$ cat src/rtl/branch_resolve_unit.sv
// branch_resolve_unit: in-order prediction record FIFO between IF and EX.
// Resolves each record at EX, emits flush/redirect and BTB update pulses.
module branch_resolve_unit #(
   parameter int DEPTH = 4,
   parameter int CNT_W = 16
) (
   input  logic                     clk,
   input  logic                     rst_n,
   input  logic                     push,
   input  logic [31:0]              push_pc,
   input  logic                     push_hit,
   input  logic [31:0]              push_pred_pc,
   input  logic                     ex_valid,
   input  logic [31:0]              ex_pc,
   input  logic                     ex_is_br,
   input  logic                     ex_br_en,
   input  logic [31:0]              ex_target,
   output logic                     full,
   output logic                     empty,
   output logic [$clog2(DEPTH):0]   count,
   output logic                     mispredict,
   output logic [31:0]              redirect_pc,
   output logic                     btb_load,
   output logic                     br_en,
   output logic [31:0]              pc_address_ex,
   output logic [31:0]              br_address,
   output logic                     order_err,
   output logic [CNT_W-1:0]         br_count,
   output logic [CNT_W-1:0]         mp_count
);

   localparam int AW = $clog2(DEPTH);
   localparam int CW = AW + 1;

   typedef struct packed {
      logic [31:0] pc;
      logic        hit;
      logic [31:0] pred_pc;
   } rec_t;

   rec_t            mem [DEPTH];
   logic [AW-1:0]   wr_ptr;
   logic [AW-1:0]   rd_ptr;
   logic [CW-1:0]   cnt;

   rec_t            head;
   logic            pop;
   logic            push_ok;
   logic            pop_on_empty;
   logic            pc_mismatch;
   logic [31:0]     actual;
   logic [31:0]     predicted;
   logic            miss;

   assign full  = (cnt == CW'(DEPTH));
   assign empty = (cnt == '0);
   assign count = cnt;
   assign head  = mem[rd_ptr];

   // Resolution compare and handshake qualification; a flush cycle
   // treats both push and ex_valid as wrong-path and ignores them.
   always_comb begin
      pop          = ex_valid && !empty && !mispredict;
      push_ok      = push && (!full || pop) && !mispredict;
      pop_on_empty = ex_valid && empty && !mispredict;
      pc_mismatch  = pop && (ex_pc != head.pc);
      actual       = (ex_is_br && ex_br_en) ? ex_target
                                            : ex_pc + 32'd4;
      predicted    = head.hit ? head.pred_pc
                              : head.pc + 32'd4;
      miss         = pop && (actual != predicted);
   end

   // Record storage; contents need no reset since cnt gates every read.
   always_ff @(posedge clk) begin
      if (push_ok) begin
         mem[wr_ptr] <= '{pc: push_pc,
                          hit: push_hit,
                          pred_pc: push_pred_pc};
      end
   end

   // Pointer and occupancy tracking, cleared wholesale on a flush.
   always_ff @(posedge clk or negedge rst_n) begin
      if (!rst_n) begin
         wr_ptr <= '0;
         rd_ptr <= '0;
         cnt    <= '0;
      end else if (mispredict) begin
         wr_ptr <= '0;
         rd_ptr <= '0;
         cnt    <= '0;
      end else begin
         if (push_ok) wr_ptr <= wr_ptr + AW'(1);
         if (pop)     rd_ptr <= rd_ptr + AW'(1);
         cnt <= cnt + CW'(push_ok) - CW'(pop);
      end
   end

   // Registered flush/redirect and BTB update pulses; data holds.
   always_ff @(posedge clk or negedge rst_n) begin
      if (!rst_n) begin
         mispredict    <= 1'b0;
         redirect_pc   <= '0;
         btb_load      <= 1'b0;
         br_en         <= 1'b0;
         pc_address_ex <= '0;
         br_address    <= '0;
      end else begin
         mispredict <= miss;
         btb_load   <= pop && ex_is_br;
         if (pop) begin
            redirect_pc   <= actual;
            br_en         <= ex_br_en;
            pc_address_ex <= ex_pc;
            br_address    <= ex_target;
         end
      end
   end

   // Sticky ordering error: resolve on empty or PC out of order.
   always_ff @(posedge clk or negedge rst_n) begin
      if (!rst_n) begin
         order_err <= 1'b0;
      end else if (pop_on_empty || pc_mismatch) begin
         order_err <= 1'b1;
      end
   end

   // Saturating counters, stepping in the same edge as their pulses.
   always_ff @(posedge clk or negedge rst_n) begin
      if (!rst_n) begin
         br_count <= '0;
         mp_count <= '0;
      end else begin
         if (pop && ex_is_br && (br_count != '1))
            br_count <= br_count + CNT_W'(1);
         if (miss && (mp_count != '1))
            mp_count <= mp_count + CNT_W'(1);
      end
   end

endmodule

$ cat config.mk
export PLATFORM = asap7
export DESIGN_NAME = branch_resolve_unit
export DESIGN_NICKNAME = d
export VERILOG_FILES = /design/src/rtl/branch_resolve_unit.sv
export SDC_FILE = /design/constraint.sdc
export NUM_CORES = 1
export LEC_CHECK = 0
export BUFFER_PORTS_ARGS = -buffer_cell BUFx2_ASAP7_75t_R
export CAP_MARGIN = 40
export CORE_MARGIN = 1
export CORE_UTILIZATION = 35
export CORNER = TC
export CTS_CLUSTER_SIZE = 30
export DETAILED_ROUTE_END_ITERATION = 10
export PLACE_DENSITY = 0.65
export SKIP_CTS_REPAIR_TIMING = 1
export SYNTH_ARGS = -nofsm -noshare
export SYNTH_HDL_FRONTEND = slang
export SYNTH_SLANG_ARGS = --single-unit
$ cat constraint.sdc
# times in ps, capacitances in fF
create_clock -name clk -period 520 [get_ports clk]
set_input_delay 52 -clock clk [delete_from_list [all_inputs] [get_ports clk]]
set_output_delay 52 -clock clk [all_outputs]
set_load 2 [all_outputs]
==> results.py, run 1 <==
metrics = {
    "run_status": {
        "failed_checks": "negative setup slack",
        "status": "complete, but fails checks",
    },
    "sta": {
        "slew_headroom": 0.204,
        "finalCriticalPeriod_ps": 593,
        "fmax_ghz": 1.69,
        "hold_violations": 0,
        "maxSlewViolCount": 0,
        "setup-violations-final": 17,
        "finalSetupTns_ps": -998,
        "worst_pin_slew_ps": 255,
        "finalWorstSetupSlack_ps": -73.0,
        "fin_crit_sh": 1.14,
        "grt_setup_unrepaired": "true",
        "skew_ps": 10.9,
    },
    "grt": {
        "grt_overflow": 0,
        "grt_use_total": 0.0935,
        "grt_pass1_vias": 19500,
        "grt_start_max_net_pins": 108,
        "grt_pass1_wl_um": 11400,
    },
    "finish": {
        "fin_nets": 3056,
        "drive_above_1_share": 0.394,
        "area_growth_pct": 21.4,
        "seq_area_um2": 129,
        "nFillCells": 4205,
        "n_antenna_cell": 0,
        "multi_input_area_um2": 150,
    },
    "hold_path": {
        "hold_class": "in2reg",
        "hold_path_startpoint": "ex_pc[14]",
    },
    "power": {
        "seqPwrFrac": 0.333,
        "ir_drop_v": 0.00506,
        "internal_power_mw": 3.80,
        "finalPower_mw": 5.87,
        "power_switching_mw": 2.08,
        "clkPwrFrac": 0.117,
        "comb_power_share": 0.550,
        "powerDensity_mw_per_mm2": 16200,
        "switching_share": 0.354,
        "p_leak_nw": 286,
    },
    "synthesis": {
        "synth-seq-cells": 399,
        "syn_area_um2": 299,
        "synth.area.top_cells": "DFFHQNx1, DFFASRHQNx1, AO21x1",
        "ys_types": 41,
        "synth_most_common_cell": "AO21x1",
        "ys.flop_type": "DFFHQNx1",
        "synthXorXnorAreaFrac": 0.0735,
        "syn_avg_cell_area_um2": 0.132,
        "netlist.area_leader.share": 0.253,
        "synth-seq-area-share": 0.429,
        "synth-adder-area-share": 0.000682,
        "yosysWarnings": 1,
        "synth-simple-area-share": 0.224,
        "async_flop_share": 0.348,
        "synth_compound_area_frac": 0.203,
        "synthCells": 2269,
        "synth_top_cell_by_area": "DFFHQNx1",
        "synthTopCellsByCount": "AO21x1, NOR2x1, DFFHQNx1",
        "synth_comb_area_leader": "simple AND/OR/NAND/NOR gates",
    },
    "routing": {
        "finalWirelength_um": 7840,
        "routedWlPerCell_um": 2.44,
        "drtPass1Iterations": 4,
        "drc_errors": 0,
        "antenna_left": 0,
        "viasPerCell": 6.95,
        "num_vias": 22300,
        "drt_iter0_drc": 454,
    },
    "run": {
        "max_cap_viol_count": 0,
    },
    "critical_path": {
        "end_kind": "flop",
        "arrival_ps": 671,
        "crit_path_start": "rd_ptr[0]",
        "crit_fanout": 45,
        "rr_startpoint": "rd_ptr[0]",
        "cp-start-kind": "flop",
        "required_ps": 598,
        "criticalPathCategory": "reg2reg",
        "r2r_slack_ps": -73,
    },
    "die": {
        "initial_core_util": 0.351,
        "core_area_um2": 852,
        "io_pins": 272,
        "die_w_um": 31.2,
        "rows": 108,
        "dieArea_um2": 976,
        "die_h_um": 31.2,
    },
    "placed_design": {
        "dpl_worst_slack_ps": -65.2,
        "routabilityCongestion": 0.626,
        "port_buffers": 271,
        "hpwl_um": 6050,
    },
    "clock_network": {
        "htree_levels": 1,
        "cts_root_buf": "BUFx8",
        "cts_tree": "built",
        "clk_pin_slew_worst_paths_ps": 17,
        "cts_sinks": 399,
        "cts_buffers": 24,
        "clock_path_buffers": 3,
        "clk_latency_ps": 99,
    },
}
[power by group through the flow]
| stage | clock (mW) | sequential (mW) | combinational (mW) |
|---|---|---|---|
| after floorplan | 0 | 1.96 | 2.49 |
| after global placement | 0 | 1.98 | 3.16 |
| after global routing | 0.723 | 1.98 | 3.36 |
| after CTS | 0.696 | 1.96 | 3.20 |
| final | 0.688 | 1.96 | 3.23 |
| after detailed placement | 0 | 1.99 | 3.19 |
[metrics by stage]
stage	hold slack, ps	util	cell area (um2)	cells
after floorplan	30.8	-	306	2407
after global placement	56.9	0.399	340	2992
after detailed placement	56.5	0.399	340	2992
after CTS	-28.3	0.411	350	3036
after global routing	0.571	0.426	363	3209
final	5.50	0.426	363	3209
[per-layer routing]
layer	share of wire	vias up	global-route usage	routed length, um
M7	0	-	0	0
M6	0	2	0	0
M5	0.035	2	0.0275	273
M4	0.11	175	0.0301	869
M3	0.47	1298	0.182	3680
M2	0.38	12200	0.219	3010
M1	-	8594	-	-
[path summary, 6_finish.rpt]
| check | cells after the start | end |
|---|---|---|
| max in group asynchronous | 4 | pc_address_ex[4] |
| worst min-delay path | 3 | pc_address_ex[14] |
| worst max register to register | 15 | mp_count[7] |
| worst max-delay path | 15 | mp_count[7] |
| worst min register to register | 1 | order_err |
| min in group asynchronous | 3 | br_address[21] |
[flip-flops by register name, summed over array words and instances (netlist names)]
signal	flops
btb_load	1
count	3
mispredict	1
pc_address_ex	32
br_address	32
br_en	1
br_count	16
order_err	1
mem	260
rd_ptr	2
mp_count	16
wr_ptr	2
redirect_pc	32
[worst max-delay path, stage by stage (launching register included)]
cell and delay (ps):
DFFASRHQNx1 60, BUFx6f 28, BUFx10 38, NAND2x1 12, OA211x2 39, OR2x2 30, OA211x2 39, AO21x1 27
XNOR2x1 21, OR3x1 31, OR5x1 48, OR5x1 48, OR5x1 53, BUFx6f 29, AND2x2 28, XNOR2x2 29
[final cells by class]
cell class	instances	share of cell area
multi-input cells	1512	0.413
repair buffers	632	0.141
tie cells	139	0.0167
flip-flops and latches	399	0.354
clock inverters	11	0.00466
clock buffers	33	0.0234
well taps	271	0.0218
inverters	212	0.0256
[placed cells by master, fill, tap and decap left out, types with 3 or more instances in the layout]
| master | n |
|---|---|
| OA31x2 | 4 |
| OA222x2 | 6 |
| OR2x2 | 61 |
| AND3x1 | 66 |
| XNOR2x1 | 13 |
| OR4x1 | 9 |
| BUFx10 | 5 |
| AND2x2 | 165 |
| AND5x1 | 11 |
| OA21x2 | 17 |
| AOI211x1 | 3 |
| DFFASRHQNx1 | 139 |
| BUFx8 | 3 |
| TIEHIx1 | 139 |
| BUFx3 | 153 |
| XNOR2x2 | 86 |
| AOI21x1 | 8 |
| DFFHQNx1 | 260 |
| BUFx16f | 21 |
| OR3x1 | 20 |
| INVx1 | 210 |
| NOR2x1 | 280 |
| OAI21x1 | 20 |
| AO211x2 | 4 |
| OR5x1 | 9 |
| NAND2x1 | 89 |
| AO21x1 | 469 |
| INVx3 | 5 |
| XOR2x2 | 37 |
| BUFx6f | 34 |
| BUFx2 | 445 |
| OA211x2 | 91 |
| AND4x1 | 30 |
[cells by family after synthesis]
logic type	Yosys count
other	1
xor gates and xnor gates	136
DFF	399
and+or+nand+nor	748
buffers and inverters	357
adders and majority gates	1
AOI/OAI and AO/OA	627
(Power assumes the default switching activity.)
==> run 2: changes to the inputs <==
Clock period 520 ps to 500 ps, I/O delays scaled along.
==> run 2 against run 1 <==
  * Routed wire length rose by 0.97%
  * The run still ends with negative setup slack unresolved
  * Clock skew rose by 0.078 ps
  * Critical path type unchanged
  * Worst hold slack got worse by 4.8 ps
  * Non-clock buffer count rose by 82
  * Utilization rose by 0.88 points
  * Critical path depth rose by 2
==> results.py, run 2 (synthesis results as in run 1) <==
metrics = {
    "sta": {
        "skew_ps": 11.0,
        "slew_headroom": 0.0409,
        "hold_violations": 0,
        "fmax_ghz": 1.67,
        "grt_setup_unrepaired": "true",
        "setup-violations-final": 17,
        "worst_pin_slew_ps": 307,
        "finalSetupTns_ps": -1386,
        "finalWorstSetupSlack_ps": -97.1,
        "finalCriticalPeriod_ps": 597,
        "fin_crit_sh": 1.19,
        "maxSlewViolCount": 0,
    },
    "die": {
        "die_w_um": 31.2,
        "core_area_um2": 852,
        "die_h_um": 31.2,
        "io_pins": 272,
        "rows": 108,
        "dieArea_um2": 976,
        "initial_core_util": 0.351,
    },
    "finish": {
        "area_growth_pct": 23.9,
        "regMostFlops": "mem",
        "drive_above_1_share": 0.410,
        "final_cells": 3291,
        "layout_commonest_cell": "AO21x1",
        "fin_nets": 3138,
        "n_antenna_cell": 0,
        "largest_register_ffs": 260,
        "mostFrequentLayoutCells": "AO21x1, BUFx2, NOR2x1, DFFHQNx1, BUFx3",
    },
    "critical_path": {
        "crit_fanout": 16,
        "cp-start-kind": "flop",
        "criticalPathCategory": "reg2reg",
        "slowest_stage": "DFFASRHQNx1",
        "required_ps": 580,
        "end_kind": "flop",
        "crit_chain": "BUFx6f > BUFx6f > BUFx6f > NAND2x1 > OA211x2 > OA222x2 > AND2x2 > AND4x2 > BUFx3 > AND4x1 > OR3x1 > XNOR2x1 > OR5x1 > OR5x1 > BUFx6f > AND5x1 > XNOR2x2",
        "cp_common_cell": "BUFx6f",
        "arrival_ps": 677,
        "slowest_delay_ps": 68,
    },
    "clock_network": {
        "clock_path_buffers": 3,
        "clk_latency_ps": 99,
        "cts_root_buf": "BUFx8",
        "cts_sinks": 399,
        "cts_tree": "built",
        "htree_levels": 1,
        "clk_pin_slew_worst_paths_ps": 17,
        "cts_buffers": 24,
    },
    "run_status": {
        "failed_checks": "negative setup slack",
        "status": "complete, but fails checks",
    },
    "routing": {
        "num_vias": 22700,
        "drt_iter0_drc": 597,
        "antenna_left": 0,
        "routedWlPerCell_um": 2.40,
        "drtPass1Iterations": 4,
        "drc_errors": 0,
        "finalWirelength_um": 7910,
        "viasPerCell": 6.91,
    },
    "placed_design": {
        "dpl.cell_count": 3074,
        "routabilityCongestion": 0.633,
        "port_buffers": 271,
        "hpwl_um": 6140,
    },
    "grt": {
        "grt_overflow": 0,
        "grt_pass1_vias": 19900,
        "grt_use_total": 0.0944,
        "grt_pass1_wl_um": 11600,
        "grt_start_max_net_pins": 108,
    },
    "power": {
        "p_leak_nw": 297,
        "powerDensity_mw_per_mm2": 16900,
        "ir_drop_v": 0.00518,
    },
    "run": {
        "max_cap_viol_count": 0,
    },
    "hold_path": {
        "hold_class": "in2async",
    },
}
-- run 2: path summary, 6_finish.rpt --
kind                                from             end  slack [ps]  depth (start not counted)
max                            rd_ptr[0]    mp_count[14]         -97                         17
min                                rst_n    mp_count[10]         0.7                          2
max reg2reg                    rd_ptr[0]    mp_count[14]         -97                         17
min reg2reg                    order_err       order_err          58                          1
max in group asynchronous          rst_n     br_count[2]         349                          3
min in group clk           ex_target[21]  br_address[21]           9                          4
-- run 2: power by group --
group / internal [mW] / total, mW / leakage (nW) / switching, mW
Clock: 0.392 / 0.741 / 15.2 / 0.349
Combinational: 1.94 / 3.49 / 198 / 1.55
Sequential: 1.74 / 2.03 / 83.8 / 0.290
Total: 4.07 / 6.26 / 297 / 2.19
-- run 2: worst max-delay path: cells and delay by family (launching register included) --
family                 cells  cell delay (ps)
AND/OR/NAND/NOR            8              256
buffers and inverters      5              130
AO/OA/AOI/OAI              2               72
flip-flops                 1               68
XOR/XNOR                   2               40
-- run 2: area by class of cell --
type	instances	area (um2)
Fill cell	4220	481
Multi-Input combinational cell	1512	150
Sequential cell	399	129
Timing Repair Buffer	714	58.4
Inverter	212	9.32
Clock buffer	35	9.10
Tap cell	271	7.90
Tie cell	139	6.08
Clock inverter	9	1.33
-- run 2: metal layers --
metal	track usage	vias to the layer above	routed length [um]
M2	0.222	12500	3040
M5	0.0264	2	263
M4	0.0299	182	874
M1	-	8758	-
M3	0.185	1339	3740
M6	0	0	0
M7	0	-	0
-- run 2: metrics by stage --
step	power (mW)	instance area [um2]	worst slack [ps]	util	hold slack, ps
2_1_floorplan	4.63	306	-66.8	-	28.8
3_3_place_gp	5.48	348	-98.9	0.408	56.8
3_5_place_dp	5.51	348	-110	0.408	57.0
4_1_cts	6.24	358	-113	0.420	-31.5
5_1_grt	6.47	371	-108	0.435	1.12
6_report	6.26	371	-97.1	0.435	0.702
==> run 3: changes to the inputs <==
Settings changed: CORE_UTILIZATION 35 to 54, PLACE_DENSITY 0.65 to 0.88.
==> run 3 against run 2 <==
  * The run still ends with negative setup slack unresolved
  * Register-to-register slack gained 3 ps
  * Worst setup slack gained 2.6 ps
  * Design area shrank 2.1%
  * Clock power shrank 7.6%
  * Combinational power is essentially flat
  * Sequential share of layout area grew 0.73 points
  * Sequential cell count is the same
  * Non-clock buffer count shrank 37
  * Critical endpoint unchanged
==> results.py, run 3 (synthesis results as in run 1) <==
metrics = {
    "run_status": {
        "status": "complete, but fails checks",
        "failed_checks": "negative setup slack",
    },
    "clock_network": {
        "htree_levels": 1,
        "clk_pin_slew_worst_paths_ps": 18,
        "cts_tree": "built",
        "clk_latency_ps": 94,
        "clock_path_buffers": 3,
        "cts_buffers": 21,
        "cts_root_buf": "BUFx8",
        "cts_sinks": 399,
    },
    "power": {
        "p_leak_nw": 290,
        "finalPower_mw": 6.19,
        "ir_drop_v": 0.00602,
        "powerDensity_mw_per_mm2": 17000,
    },
    "routing": {
        "drc_errors": 0,
        "viasPerCell": 7.30,
        "antenna_left": 0,
        "finalWirelength_um": 7510,
        "num_vias": 23000,
        "drtPass1Iterations": 4,
        "drt_iter0_drc": 611,
        "routedWlPerCell_um": 2.38,
    },
    "critical_path": {
        "arrival_ps": 662,
        "crit_chain": "BUFx6f > BUFx6f > BUFx6f > OR2x2 > OAI21x1 > AO21x1 > AND4x1 > AND3x1 > AND3x1 > OA31x2 > XNOR2x2 > OR4x1 > OR5x1 > BUFx6f > AND5x1 > XNOR2x2",
        "crit_fanout": 38,
        "cp-start-kind": "flop",
        "criticalPathCategory": "reg2reg",
        "crit_buf_inv": 4,
        "slowest_stage": "DFFASRHQNx1",
        "cp_top_family": "simple AND/OR/NAND/NOR gates",
        "required_ps": 568,
        "end_kind": "flop",
        "slowest_delay_ps": 61,
        "cp_common_cell": "BUFx6f",
    },
    "grt": {
        "grt_use_total": 0.131,
        "grt_overflow": 0,
        "grt_start_max_net_pins": 108,
        "grt_pass1_wl_um": 11000,
        "grt_pass1_vias": 20100,
    },
    "finish": {
        "regMostFlops": "mem",
        "n_antenna_cell": 0,
        "layout_commonest_cell": "AO21x1",
        "fin_nets": 3100,
        "nFillCells": 2371,
        "drive_above_1_share": 0.401,
        "largest_register_ffs": 260,
        "mostFrequentLayoutCells": "AO21x1, BUFx2, NOR2x1, DFFHQNx1, INVx1",
        "area_growth_pct": 21.3,
        "multi_input_area_um2": 150,
        "seq_area_um2": 129,
    },
    "sta": {
        "fin_crit_sh": 1.19,
        "skew_ps": 11.0,
        "fmax_ghz": 1.68,
        "hold_violations": 0,
        "slew_headroom": 0.163,
        "setup-violations-final": 17,
        "finalCriticalPeriod_ps": 594,
        "maxSlewViolCount": 0,
        "grt_setup_unrepaired": "true",
        "finalSetupTns_ps": -1342,
        "finalWorstSetupSlack_ps": -94.4,
        "worst_pin_slew_ps": 268,
    },
    "run": {
        "max_cap_viol_count": 0,
    },
    "placed_design": {
        "routabilityCongestion": 0.623,
        "port_buffers": 271,
        "hpwl_um": 5570,
    },
    "die": {
        "die_h_um": 25.5,
        "dieArea_um2": 652,
        "io_pins": 272,
        "initial_core_util": 0.549,
        "die_w_um": 25.5,
        "rows": 86,
        "core_area_um2": 545,
    },
    "hold_path": {
        "hold_class": "in2reg",
    },
}
[run 3: worst paths after layout]
check	from	end	slack, ps	depth (start not counted)
min	push_pred_pc[13]	mem[2][13]	2	3
min reg2reg	order_err	order_err	57	1
max reg2reg	rd_ptr[0]	mp_count[14]	-94	16
min in group asynchronous	rst_n	pc_address_ex[16]	19	4
max in group asynchronous	rst_n	br_address[3]	403	4
max	rd_ptr[0]	mp_count[14]	-94	16
[run 3: area by class of cell]
cell class | instances | share of cell area
clock buffer | 35 | 0.0243
timing repair buffer | 677 | 0.151
tap | 172 | 0.0138
multi-input combinational | 1513 | 0.414
sequential | 399 | 0.354
tie | 139 | 0.0167
timing repair inverter | 1 | 0.000161
inverter | 212 | 0.0257
clock inverter | 1 | 0.000241
[run 3: worst register-to-register path, stage by stage, from the launching register on]
cell and delay, ps:
DFFASRHQNx1 61, BUFx6f 28, BUFx6f 26, BUFx6f 33, OR2x2 44, OAI21x1 8
AO21x1 31, AND4x1 39, AND3x1 33, AND3x1 30, OA31x2 28, XNOR2x2 35
OR4x1 32, OR5x1 51, BUFx6f 30, AND5x1 31, XNOR2x2 29
[run 3: metal layers]
| layer | routed length (um) | GRT usage | up-vias |
|---|---|---|---|
| M7 | 4 | 0 | - |
| M6 | 2 | 0 | 2 |
| M5 | 213 | 0.0266 | 4 |
| M4 | 1170 | 0.0388 | 192 |
| M3 | 3710 | 0.271 | 2035 |
| M2 | 2400 | 0.304 | 12100 |
| M1 | - | - | 8684 |
[run 3: through the flow]
stage,util,instance area (um2),worst slack [ps],hold slack (ps),instances
after floorplan,-,306,-66.8,28.8,2407
after global placement,0.625,341,-74.0,57.0,2939
after detailed placement,0.625,341,-83.8,56.0,2939
after CTS,0.641,350,-93.5,-21.1,2975
after global routing,0.666,363,-103,-0.531,3149
final,0.666,363,-94.4,1.51,3149
[run 3: where the power goes]
group | leakage [nW] | switching (mW) | internal, mW
clock network | 13.6 | 0.317 | 0.368
logic | 193 | 1.56 | 1.90
registers | 83.8 | 0.305 | 1.74
